**config.mk**
```make
export PLATFORM = asap7
export DESIGN_NAME = bf16_mul_norm_round_flat
export DESIGN_NICKNAME = d
export VERILOG_FILES = /design/src/rtl/bf16_mul_norm_round_if.sv /design/src/rtl/bf16_mul_norm_round.sv /design/src/flat_wrapper.sv
export SDC_FILE = /design/constraint.sdc
export NUM_CORES = 1
export LEC_CHECK = 0
export BUFFER_PORTS_ARGS = -buffer_cell BUFx4_ASAP7_75t_R
export CORE_MARGIN = 1
export CORE_UTILIZATION = 55
export CORNER = BC
export DETAILED_ROUTE_END_ITERATION = 6
export MAX_ROUTING_LAYER = M5
export PLACE_DENSITY = 0.88
export SETUP_SLACK_MARGIN = 2.0
export SYNTH_ARGS = -nofsm -noshare
export SYNTH_HDL_FRONTEND = slang
export SYNTH_SLANG_ARGS = --single-unit
export TNS_END_PERCENT = 100
```
**constraint.sdc**
```tcl
# times in ps, capacitances in fF
create_clock -name clk -period 360 [get_ports clk]
set_clock_uncertainty 15 [all_clocks]
set_input_delay 36 -clock clk [delete_from_list [all_inputs] [get_ports clk]]
set_output_delay 36 -clock clk [all_outputs]
set_load 2 [all_outputs]
```
**src/rtl/bf16_mul_norm_round_if.sv**
```systemverilog
// ---------------------------------------------------------------------------
// bf16_mul_norm_round_if
// Handshake bundle between the BF16 multiplier front end, the
// normalise/round stage and the downstream consumer.
//   in_*  : raw product fields with valid/ready (producer -> block)
//   out_* : packed BF16 result and range flags with valid/ready
//           (block -> consumer)
// Modports:
//   slave  : the normalise/round block
//   master : the environment that drives products and drains results
// ---------------------------------------------------------------------------
`timescale 1ns/1ps
interface bf16_mul_norm_round_if;
  logic        in_valid;
  logic        in_ready;
  logic        in_sign;
  logic [7:0]  in_exp_a;
  logic [7:0]  in_exp_b;
  logic [15:0] in_mant_prod;
  logic        in_zero;
  logic        out_valid;
  logic        out_ready;
  logic [15:0] out_result;
  logic        out_ovf;
  logic        out_unf;

  modport slave (
    input  in_valid, in_sign, in_exp_a, in_exp_b, in_mant_prod, in_zero,
    input  out_ready,
    output in_ready,
    output out_valid, out_result, out_ovf, out_unf
  );

  modport master (
    output in_valid, in_sign, in_exp_a, in_exp_b, in_mant_prod, in_zero,
    output out_ready,
    input  in_ready,
    input  out_valid, out_result, out_ovf, out_unf
  );
endinterface

```
**src/rtl/bf16_mul_norm_round.sv**
```systemverilog
// ---------------------------------------------------------------------------
// bf16_mul_norm_round
// Back end of the BF16 multiplier: takes the raw significand product and
// the operand exponents, normalises, rounds (RNE or truncate), applies the
// exponent bias, resolves zero/inf/NaN and range limits, and packs a BF16
// word. Two registered stages, one result per cycle, backpressure-safe.
// Ports:
//   clk  : rising-edge clock
//   rst  : asynchronous active-high reset (drops all in-flight data)
//   bus  : slave side of bf16_mul_norm_round_if (in_* / out_* handshakes)
// Parameters:
//   BIAS     : exponent bias removed from ea+eb
//   ROUND_EN : 1 = round-to-nearest-even, 0 = truncate
// ---------------------------------------------------------------------------
`timescale 1ns/1ps
module bf16_mul_norm_round #(
  parameter int BIAS     = 127,
  parameter bit ROUND_EN = 1'b1
) (
  input logic                  clk,
  input logic                  rst,
  bf16_mul_norm_round_if.slave bus
);

  localparam logic signed [9:0] BIAS_S = 10'(BIAS);

  // Returns {carry, mant}; a carry-out leaves mant wrapped to zero.
  function automatic logic [7:0] round_mant(input logic [6:0] mant,
                                            input logic       g,
                                            input logic       s);
    logic up;
    up = ROUND_EN && g && (s || mant[0]);
    return {1'b0, mant} + {7'd0, up};
  endfunction

  // Returns {ovf, unf, result}; specials outrank zero, which outranks range.
  function automatic logic [17:0] pack_result(input logic              sign,
                                              input logic              zero,
                                              input logic              spec,
                                              input logic signed [9:0] e,
                                              input logic [6:0]        mant);
    if (spec && zero)      return {2'b00, 16'h7FC0};
    else if (spec)         return {2'b00, sign, 8'hFF, 7'h00};
    else if (zero)         return {2'b00, sign, 15'h0000};
    else if (e >= 10'sd255) return {2'b10, sign, 8'hFF, 7'h00};
    else if (e <= 10'sd0)  return {2'b01, sign, 15'h0000};
    else                   return {2'b00, sign, e[7:0], mant};
  endfunction

  logic                vld_p1_q;
  logic                sign_p1_q, zero_p1_q, spec_p1_q, g_p1_q, s_p1_q;
  logic signed [9:0]   exp_p1_q;
  logic [6:0]          mant_p1_q;
  logic                vld_p2_q;
  logic [15:0]         res_p2_q;
  logic                ovf_p2_q, unf_p2_q;

  logic                s2_adv, acc_p0, hi_p0;
  logic signed [9:0]   exp_p1_d;
  logic [6:0]          mant_p1_d;
  logic                g_p1_d, s_p1_d;
  logic [7:0]          rnd_p1;
  logic signed [9:0]   exp_rnd_p1;
  logic [17:0]         pack_p2_d;

  // Stage 2 frees when empty or draining; stage 1 frees when stage 2 does.
  assign s2_adv       = !vld_p2_q || bus.out_ready;
  assign bus.in_ready = !vld_p1_q || s2_adv;
  assign acc_p0       = bus.in_valid && bus.in_ready;

  // ---- stage 0 -> 1 : normalise to 1.xxxxxxx, split guard/sticky ----
  assign hi_p0     = bus.in_mant_prod[15];
  assign exp_p1_d  = signed'({2'b00, bus.in_exp_a}) + signed'({2'b00, bus.in_exp_b})
                   - BIAS_S + signed'({9'd0, hi_p0});
  assign mant_p1_d = hi_p0 ? bus.in_mant_prod[14:8] : bus.in_mant_prod[13:7];
  assign g_p1_d    = hi_p0 ? bus.in_mant_prod[7]    : bus.in_mant_prod[6];
  assign s_p1_d    = hi_p0 ? |bus.in_mant_prod[6:0] : |bus.in_mant_prod[5:0];

  always_ff @(posedge clk or posedge rst) begin
    if (rst)               vld_p1_q <= 1'b0;
    else if (bus.in_ready) vld_p1_q <= bus.in_valid;
  end

  always_ff @(posedge clk) begin
    if (acc_p0) begin
      sign_p1_q <= bus.in_sign;
      zero_p1_q <= bus.in_zero;
      spec_p1_q <= (bus.in_exp_a == 8'hFF) || (bus.in_exp_b == 8'hFF);
      exp_p1_q  <= exp_p1_d;
      mant_p1_q <= mant_p1_d;
      g_p1_q    <= g_p1_d;
      s_p1_q    <= s_p1_d;
    end
  end

  // ---- stage 1 -> 2 : round, re-adjust exponent, classify and pack ----
  assign rnd_p1     = round_mant(mant_p1_q, g_p1_q, s_p1_q);
  assign exp_rnd_p1 = exp_p1_q + signed'({9'd0, rnd_p1[7]});
  assign pack_p2_d  = pack_result(sign_p1_q, zero_p1_q, spec_p1_q, exp_rnd_p1, rnd_p1[6:0]);

  always_ff @(posedge clk or posedge rst) begin
    if (rst) begin
      vld_p2_q <= 1'b0;
      res_p2_q <= 16'h0000;
      ovf_p2_q <= 1'b0;
      unf_p2_q <= 1'b0;
    end else if (s2_adv) begin
      vld_p2_q <= vld_p1_q;
      if (vld_p1_q) begin
        ovf_p2_q <= pack_p2_d[17];
        unf_p2_q <= pack_p2_d[16];
        res_p2_q <= pack_p2_d[15:0];
      end
    end
  end

  assign bus.out_valid  = vld_p2_q;
  assign bus.out_result = res_p2_q;
  assign bus.out_ovf    = ovf_p2_q;
  assign bus.out_unf    = unf_p2_q;

endmodule

```
**src/flat_wrapper.sv**
```systemverilog
// flat-port wrapper written by rule: the top's interface ports become plain ports
module bf16_mul_norm_round_flat 
#(
  parameter int BIAS     = 127,
  parameter bit ROUND_EN = 1'b1
)
  (clk, rst, bus_in_valid, bus_in_sign, bus_in_exp_a, bus_in_exp_b, bus_in_mant_prod, bus_in_zero, bus_out_ready, bus_in_ready, bus_out_valid, bus_out_result, bus_out_ovf, bus_out_unf);
  bf16_mul_norm_round_if bus_i ();
  input logic clk;
  input logic rst;
  input wire logic [$bits(bus_i.in_valid)-1:0] bus_in_valid;
  input wire logic [$bits(bus_i.in_sign)-1:0] bus_in_sign;
  input wire logic [$bits(bus_i.in_exp_a)-1:0] bus_in_exp_a;
  input wire logic [$bits(bus_i.in_exp_b)-1:0] bus_in_exp_b;
  input wire logic [$bits(bus_i.in_mant_prod)-1:0] bus_in_mant_prod;
  input wire logic [$bits(bus_i.in_zero)-1:0] bus_in_zero;
  input wire logic [$bits(bus_i.out_ready)-1:0] bus_out_ready;
  output wire logic [$bits(bus_i.in_ready)-1:0] bus_in_ready;
  output wire logic [$bits(bus_i.out_valid)-1:0] bus_out_valid;
  output wire logic [$bits(bus_i.out_result)-1:0] bus_out_result;
  output wire logic [$bits(bus_i.out_ovf)-1:0] bus_out_ovf;
  output wire logic [$bits(bus_i.out_unf)-1:0] bus_out_unf;
  assign bus_i.in_valid = bus_in_valid;
  assign bus_i.in_sign = bus_in_sign;
  assign bus_i.in_exp_a = bus_in_exp_a;
  assign bus_i.in_exp_b = bus_in_exp_b;
  assign bus_i.in_mant_prod = bus_in_mant_prod;
  assign bus_i.in_zero = bus_in_zero;
  assign bus_i.out_ready = bus_out_ready;
  assign bus_in_ready = bus_i.in_ready;
  assign bus_out_valid = bus_i.out_valid;
  assign bus_out_result = bus_i.out_result;
  assign bus_out_ovf = bus_i.out_ovf;
  assign bus_out_unf = bus_i.out_unf;
  bf16_mul_norm_round #(.BIAS(BIAS), .ROUND_EN(ROUND_EN)) u_core (.clk(clk), .rst(rst), .bus(bus_i));
endmodule
```
==> impl_metrics.yaml, run 1 <==
worst_setup_path:
  cells_along_the_critical_path: "BUFx4 -> AND2x2 -> FAx1 -> INVx1 -> FAx1 -> INVx1 -> FAx1 -> FAx1 -> FAx1 -> FAx1 -> FAx1 -> INVx1 -> NOR2x1 -> XNOR2x2 -> AO21x1"
  critical_path.endpoint_type: "flop"
  launch_point_of_the_critical_path: "bus_in_exp_b[0]"
  worst_path_largest_cell_delay_ps: 43
  worst_r2r_startpoint: "u_core.g_p1_q"
  critical_path_required_ps: 376
  crit_arrival_ps: 328
  minimum_setup_slack_among_reg_to_reg_paths_ps: 59
  worst_path_maximum_fanout: 3
  crit_top_cell: "FAx1"
  crit_type: "input pin to flop"
  worstSetupStartpointType: "input pin"
  critical-path-slowest-cell: "FAx1"
die:
  std_cell_rows: 30
  design.portCount: 58
  die-width_um: 10.2
  floorplan.die_area_um2: 104
  coreArea_um2: 66.0
  floorplan.initialDensity: 0.562
  die_height_um: 10.2
logic_synthesis:
  top_post_synthesis_cells_by_area: "DFFASRHQNx1 20%, DFFHQNx1 17%, INVx1 5.8%"
  yosysTopAreaCell: "DFFASRHQNx1"
  synth-seq-cells: 42
  synth.lib_cells_used.distinct: 37
  synth-warning-count: 1
  ys_seq_area_frac: 0.377
  synthesis.area_um2: 37.2
  synth_largest_type_area_fraction: 0.204
  synth.avg_cell_area_um2: 0.134
  synth_cells: 277
routing:
  detail_route.wirelength.m2_um: 239
  post-route-drc-count: 0
  detailroute.wirelength.m4_um: 38
  top_signal_layer_used: "M5"
  via_per_inst: 6.35
  drt-wirelength-per-cell_um: 1.52
  num_vias: 2642
  wirelength_um: 634
  wl_m3_um: 325
  detailedRoute.firstIterationViolations: 56
  antenna_left: 0
  firstDrtPassIters: 4
place:
  place_worst_setup_slack_ps: -1.04
  detailedPlacementHpwl_um: 531
  port_buffers: 57
  finalWeightedCongestion: 0.606
timing:
  period_needed_ps: 312
  post-route-period-util: 0.867
  worstMarginPinSlew_ps: 125
  rsz0062_at_grt: "no"
  timing.final.max_slew_violations: 0
  worst_path_setup_slack_after_routing_ps: 47.8
  setup_viol_count_final: 0
  final_report_hold_violation_count: 0
  fmax_mhz: 3200
  slew-limit-headroom: 0.610
global_routing:
  gr-usage-all-layers: 0.104
  grt_overflow_total: 0
  grt_pass1_wl_um: 1080
  number_of_global_route_vias_before_repair: 2568
  grt_max_degree: 25
flow_run:
  drv.max_cap_violation_count: 0
cells_and_area:
  nets: 400
  post_synthesis_to_final_layout_area_growth_pct: 23.3
  antennaDiodeCount: 0
  proportion_of_layout_cells_with_a_drive_suffix_above_1: 0.371
power_and_ir_drop:
  leakagePower_nw: 26.0
  power.density_cell_area_mw_per_mm2: 13200
  ir_drop_v: 0.00280
  overall_power_mw: 0.603
worst_hold_path:
  hp-class: "input pin to flop"
  critical_hold_path_startpoint: "bus_in_zero"
cts:
  worst_setup_hold_path_clk_slew_ps: 30
  clk-insertion-delay-late_ps: 40
  cts_buffers: 5
  cts_tree: "built"
  clock_path_buffers: 2
  cts_root_buf: "BUFx2"
  numClockSinks: 42
  cts.htree.levels: 2
outcome:
  run_status: "finished clean"
-- what timing repair did --
action | in CTS | in global routing
resized for setup | 0 | 0
setup buffers | 0 | 0
endpoints found under the hold margin | 4 | 1
hold buffers | 4 | 1
-- registers in the layout (all words and copies together) (netlist names) --
| register | cells |
|---|---|
| u_core.bus.out_ovf | 1 |
| u_core.bus.out_result | 16 |
| u_core.bus.out_unf | 1 |
| u_core.bus.out_valid | 1 |
| u_core.exp_p1_q | 10 |
| u_core.g_p1_q | 1 |
| u_core.mant_p1_q | 7 |
| u_core.s_p1_q | 1 |
| u_core.sign_p1_q | 1 |
| u_core.spec_p1_q | 1 |
| u_core.vld_p1_q | 1 |
| u_core.zero_p1_q | 1 |
-- cell usage after synthesis, drive strengths merged --
library cell   n
XNOR2          7
AND2           7
AOI221         1
OR5            2
NAND2         14
OR3           15
INV           49
AND4           9
AO32           5
DFFHQN        22
AOI211         2
OR4            4
OA211          9
AO22           3
NOR2          13
AO221          1
AO21          15
DFFASRHQN     20
AO31           2
OA22           4
OAI21          9
FA             7
NOR3           2
OR2            1
OA21          11
XOR2           8
AOI21         12
BUF           11
AND5           3
AND3           8
TIEHI          1
-- cell families (layout without fill, tap and decap cells) --
group | count (synthesis) | after routing | share of synthesized area
simple gates | 78 | 78 | 0.204
compound gates | 74 | 74 | 0.234
buf+inv | 60 | 120 | 0.0812
flops | 42 | 42 | 0.377
xor+xnor | 15 | 15 | 0.0648
fa+ha+maj | 7 | 7 | 0.0385
other cells | 1 | 20 | 0.00118
-- critical path, delay by kind of cell --
| family | cells | cell delay (ps) |
|---|---|---|
| adder cells (fa/ha/maj) | 7 | 170 |
| buffers and inverters | 4 | 56 |
| AND/OR/NAND/NOR | 2 | 30 |
| XOR/XNOR | 1 | 22 |
| AO/OA/AOI/OAI | 1 | 13 |
-- final cells by class --
class,count,area [um^2]
clock inverter,2,0.146
timing repair buffer,63,6.27
clock buffer,6,0.539
fill,362,20.2
inverter,49,2.14
tap,60,1.75
multi-input combinational,174,20.1
tie,20,0.875
sequential,42,14.0
-- power by group --
group	internal [mW]	switching [mW]	total (mW)
Clock	0.0345	0.0586	0.0932
Sequential	0.219	0.0413	0.260
Combinational	0.141	0.108	0.249
Total	0.394	0.208	0.603
-- per-layer routing --
| metal | vias up | global-route usage |
|---|---|---|
| M1 | 1067 | - |
| M2 | 1423 | 0.169 |
| M3 | 123 | 0.168 |
| M4 | 29 | 0.0204 |
| M5 | 0 | 0.0313 |
| M6 | 0 | - |
| M7 | - | - |
-- through the flow --
stage	setup TNS (ps)	cells	instance area, um^2	utilization	hold WS [ps]
global placement	0	403	44.8	0.678	23.2
detailed placement	-1.04	403	44.8	0.678	23.6
finish	0	416	45.8	0.694	8.58
floorplan	0	296	38.0	-	16.7
CTS	0	415	45.7	0.692	0.256
global route	0	416	45.8	0.694	6.79
-- placed cells by master (no fill, tap or decap), drive strengths merged --
master     Yosys  final
AND2           7      7
AND3           8      8
AND4           9      9
AND5           3      3
AO21          15     15
AO22           3      3
AO221          1      1
AO31           2      2
AO32           5      5
AOI21         12     12
AOI211         2      2
AOI221         1      1
BUF           11     69
DFFASRHQN     20     20
DFFHQN        22     22
FA             7      7
INV           49     51
NAND2         14     14
NOR2          13     13
NOR3           2      2
OA21          11     11
OA211          9      9
OA22           4      4
OAI21          9      9
OR2            1      1
OR3           15     15
OR4            4      4
OR5            2      2
TIEHI          1     20
XNOR2          7      7
XOR2           8      8
-- final timing paths --
check	endpoint	cells past startpoint
setup / recovery	u_core.exp_p1_q[8]	15
hold / removal	u_core.zero_p1_q	3
setup reg to reg	u_core.bus.out_result[6]	6
hold reg to reg	u_core.bus.out_result[15]	1
max in group asynchronous	u_core.bus.out_result[7]	2
min in group asynchronous	u_core.bus.out_result[4]	2
Note: power is estimated with default switching activity, not from simulation.
==> run 2, diff against run 1 <==
--- a/config.mk
+++ b/config.mk
@@ -5,13 +5,13 @@
 export SDC_FILE = /design/constraint.sdc
 export NUM_CORES = 1
 export LEC_CHECK = 0
-export BUFFER_PORTS_ARGS = -buffer_cell BUFx4_ASAP7_75t_R
+export BUFFER_PORTS_ARGS = -buffer_cell BUFx2_ASAP7_75t_R
 export CORE_MARGIN = 1
-export CORE_UTILIZATION = 55
+export CORE_UTILIZATION = 51
 export CORNER = BC
 export DETAILED_ROUTE_END_ITERATION = 6
 export MAX_ROUTING_LAYER = M5
-export PLACE_DENSITY = 0.88
+export PLACE_DENSITY = 0.86
 export SETUP_SLACK_MARGIN = 2.0
 export SYNTH_ARGS = -nofsm -noshare
 export SYNTH_HDL_FRONTEND = slang
==> constraint.sdc (replaced) <==
# times in ps, capacitances in fF
create_clock -name clk -period 285 [get_ports clk]
set_clock_uncertainty 15 [all_clocks]
set_input_delay 28.5 -clock clk [delete_from_list [all_inputs] [get_ports clk]]
set_output_delay 28.5 -clock clk [all_outputs]
set_load 2 [all_outputs]
==> impl_metrics.yaml, run 2 (same netlist as run 1, synthesis figures left out) <==
routing:
  num_vias: 2784
  detailedRoute.firstIterationViolations: 61
  wirelength_um: 680
  via_per_inst: 6.16
  antenna_left: 0
  drt-wirelength-per-cell_um: 1.50
  firstDrtPassIters: 4
  post-route-drc-count: 0
cells_and_area:
  fillers: 394
  proportion_of_layout_cells_with_a_drive_suffix_above_1: 0.426
  layout.cells.most_common: "BUFx2"
  antennaDiodeCount: 0
  layout_common_cells: "78 x BUFx2, 49 x INVx1, 23 x BUFx3"
  largest_reg_flops: 16
  post_synthesis_to_final_layout_area_growth_pct: 27.2
  nets: 434
  finalCoreUtilization: 0.666
  layout.cell_area.non_filler_um2: 47.3
die:
  std_cell_rows: 31
  die-width_um: 10.5
  floorplan.die_area_um2: 111
  die_height_um: 10.5
  coreArea_um2: 71.0
  design.portCount: 58
  floorplan.initialDensity: 0.524
power_and_ir_drop:
  power.density_cell_area_mw_per_mm2: 16500
  leakagePower_nw: 26.3
  ir_drop_v: 0.00367
  overall_power_mw: 0.779
timing:
  timing.final.max_slew_violations: 0
  setup_viol_count_final: 1
  tns_ps: -9.25
  worstMarginPinSlew_ps: 122
  post-route-period-util: 1.03
  rsz0062_at_grt: "yes"
  slew-limit-headroom: 0.619
  period_needed_ps: 294
  final_report_hold_violation_count: 0
  fmax_mhz: 3400
  hold_slack_ps: 0.636
  worst_path_setup_slack_after_routing_ps: -9.25
cts:
  cts_tree: "built"
  post-cts-setup-buffer-count: 0
  numClockSinks: 42
  clock_path_buffers: 2
  cts_buffers: 5
  cts_root_buf: "BUFx2"
  clk-insertion-delay-late_ps: 39
  cts.htree.levels: 2
  worst_setup_hold_path_clk_slew_ps: 27
worst_setup_path:
  critical_path.endpoint_type: "flop"
  crit_type: "input pin to flop"
  crit_arrival_ps: 310
  worstSetupStartpointType: "input pin"
  critical_path_required_ps: 301
  worst_path_maximum_fanout: 2
global_routing:
  number_of_global_route_vias_before_repair: 2719
  gr-usage-all-layers: 0.104
  grt_overflow_total: 0
  grt_max_degree: 25
  grt_pass1_wl_um: 1170
place:
  port_buffers: 57
  detailedPlacementHpwl_um: 566
  placed_cell_area_um2: 45.1
  finalWeightedCongestion: 0.628
outcome:
  run_status: "complete, but fails checks"
  failed_checks: "setup timing"
worst_hold_path:
  hp-class: "input pin to flop"
flow_run:
  drv.max_cap_violation_count: 0
==> run 2: path summary, 6_finish.rpt <==
check	start	end	slack, ps	cells past startpoint
min reg2reg	u_core.bus.out_result[15]	u_core.bus.out_result[15]	24	1
min	bus_in_mant_prod[8]	u_core.mant_p1_q[1]	0.6	4
max in group asynchronous	rst	u_core.bus.out_valid	221	3
max reg2reg	u_core.g_p1_q	u_core.bus.out_result[6]	13	6
min in group asynchronous	rst	u_core.bus.out_result[1]	8	3
max	bus_in_exp_b[0]	u_core.exp_p1_q[8]	-9	15
==> run 2: through the flow <==
step	cells	worst slack (ps)
finish	452	-9.25
global route	452	-20.6
CTS	450	-9.45
detailed placement	426	-59.7
global placement	426	-53.7
floorplan	296	-45.5
==> run 2: metal layers <==
| layer | wire [um] | vias up | global-route usage |
|---|---|---|---|
| M7 | 0 | - | - |
| M6 | 0 | 0 | - |
| M5 | 24 | 0 | 0.0268 |
| M4 | 43 | 32 | 0.0198 |
| M3 | 351 | 131 | 0.173 |
| M2 | 261 | 1487 | 0.169 |
| M1 | - | 1134 | - |
==> run 2: final cells by class <==
class                      count  area, um^2  share of cell area
timing repair buffer          97        7.54               0.160
multi-input combinational    174        20.1               0.426
tap                           62        1.81              0.0383
clock buffer                   7       0.685              0.0145
tie                           20       0.875              0.0185
clock inverter                 1      0.0583             0.00123
sequential                    42        14.0               0.296
inverter                      49        2.14              0.0454
==> run 2: worst max-delay path, cell delays in order <==
cell and delay, ps:
BUFx6f 9, AND2x4 13, FAx1 14, INVx1 12
FAx1 16, INVx1 12, FAx1 22, FAx1 23
FAx1 29, FAx1 25, FAx1 41, INVx1 15
NOR2x1 13, XNOR2x2 22, AO21x1 13
==> run 2: what timing repair did <==
action	CTS	global route
gates cloned	0	0
hold endpoints to repair	19	3
setup endpoints to repair	3	3
hold buffers	16	2
resized for setup	6	0
pin swaps	1	1
==> run 2: report_power, final <==
| group | leakage [nW] | total [mW] | internal (mW) | switching, mW |
|---|---|---|---|---|
| combinational | 20.2 | 0.339 | 0.180 | 0.159 |
| sequential | 5.56 | 0.314 | 0.276 | 0.0377 |
| clock | 0.544 | 0.126 | 0.0553 | 0.0709 |
| total | 26.3 | 0.779 | 0.512 | 0.267 |
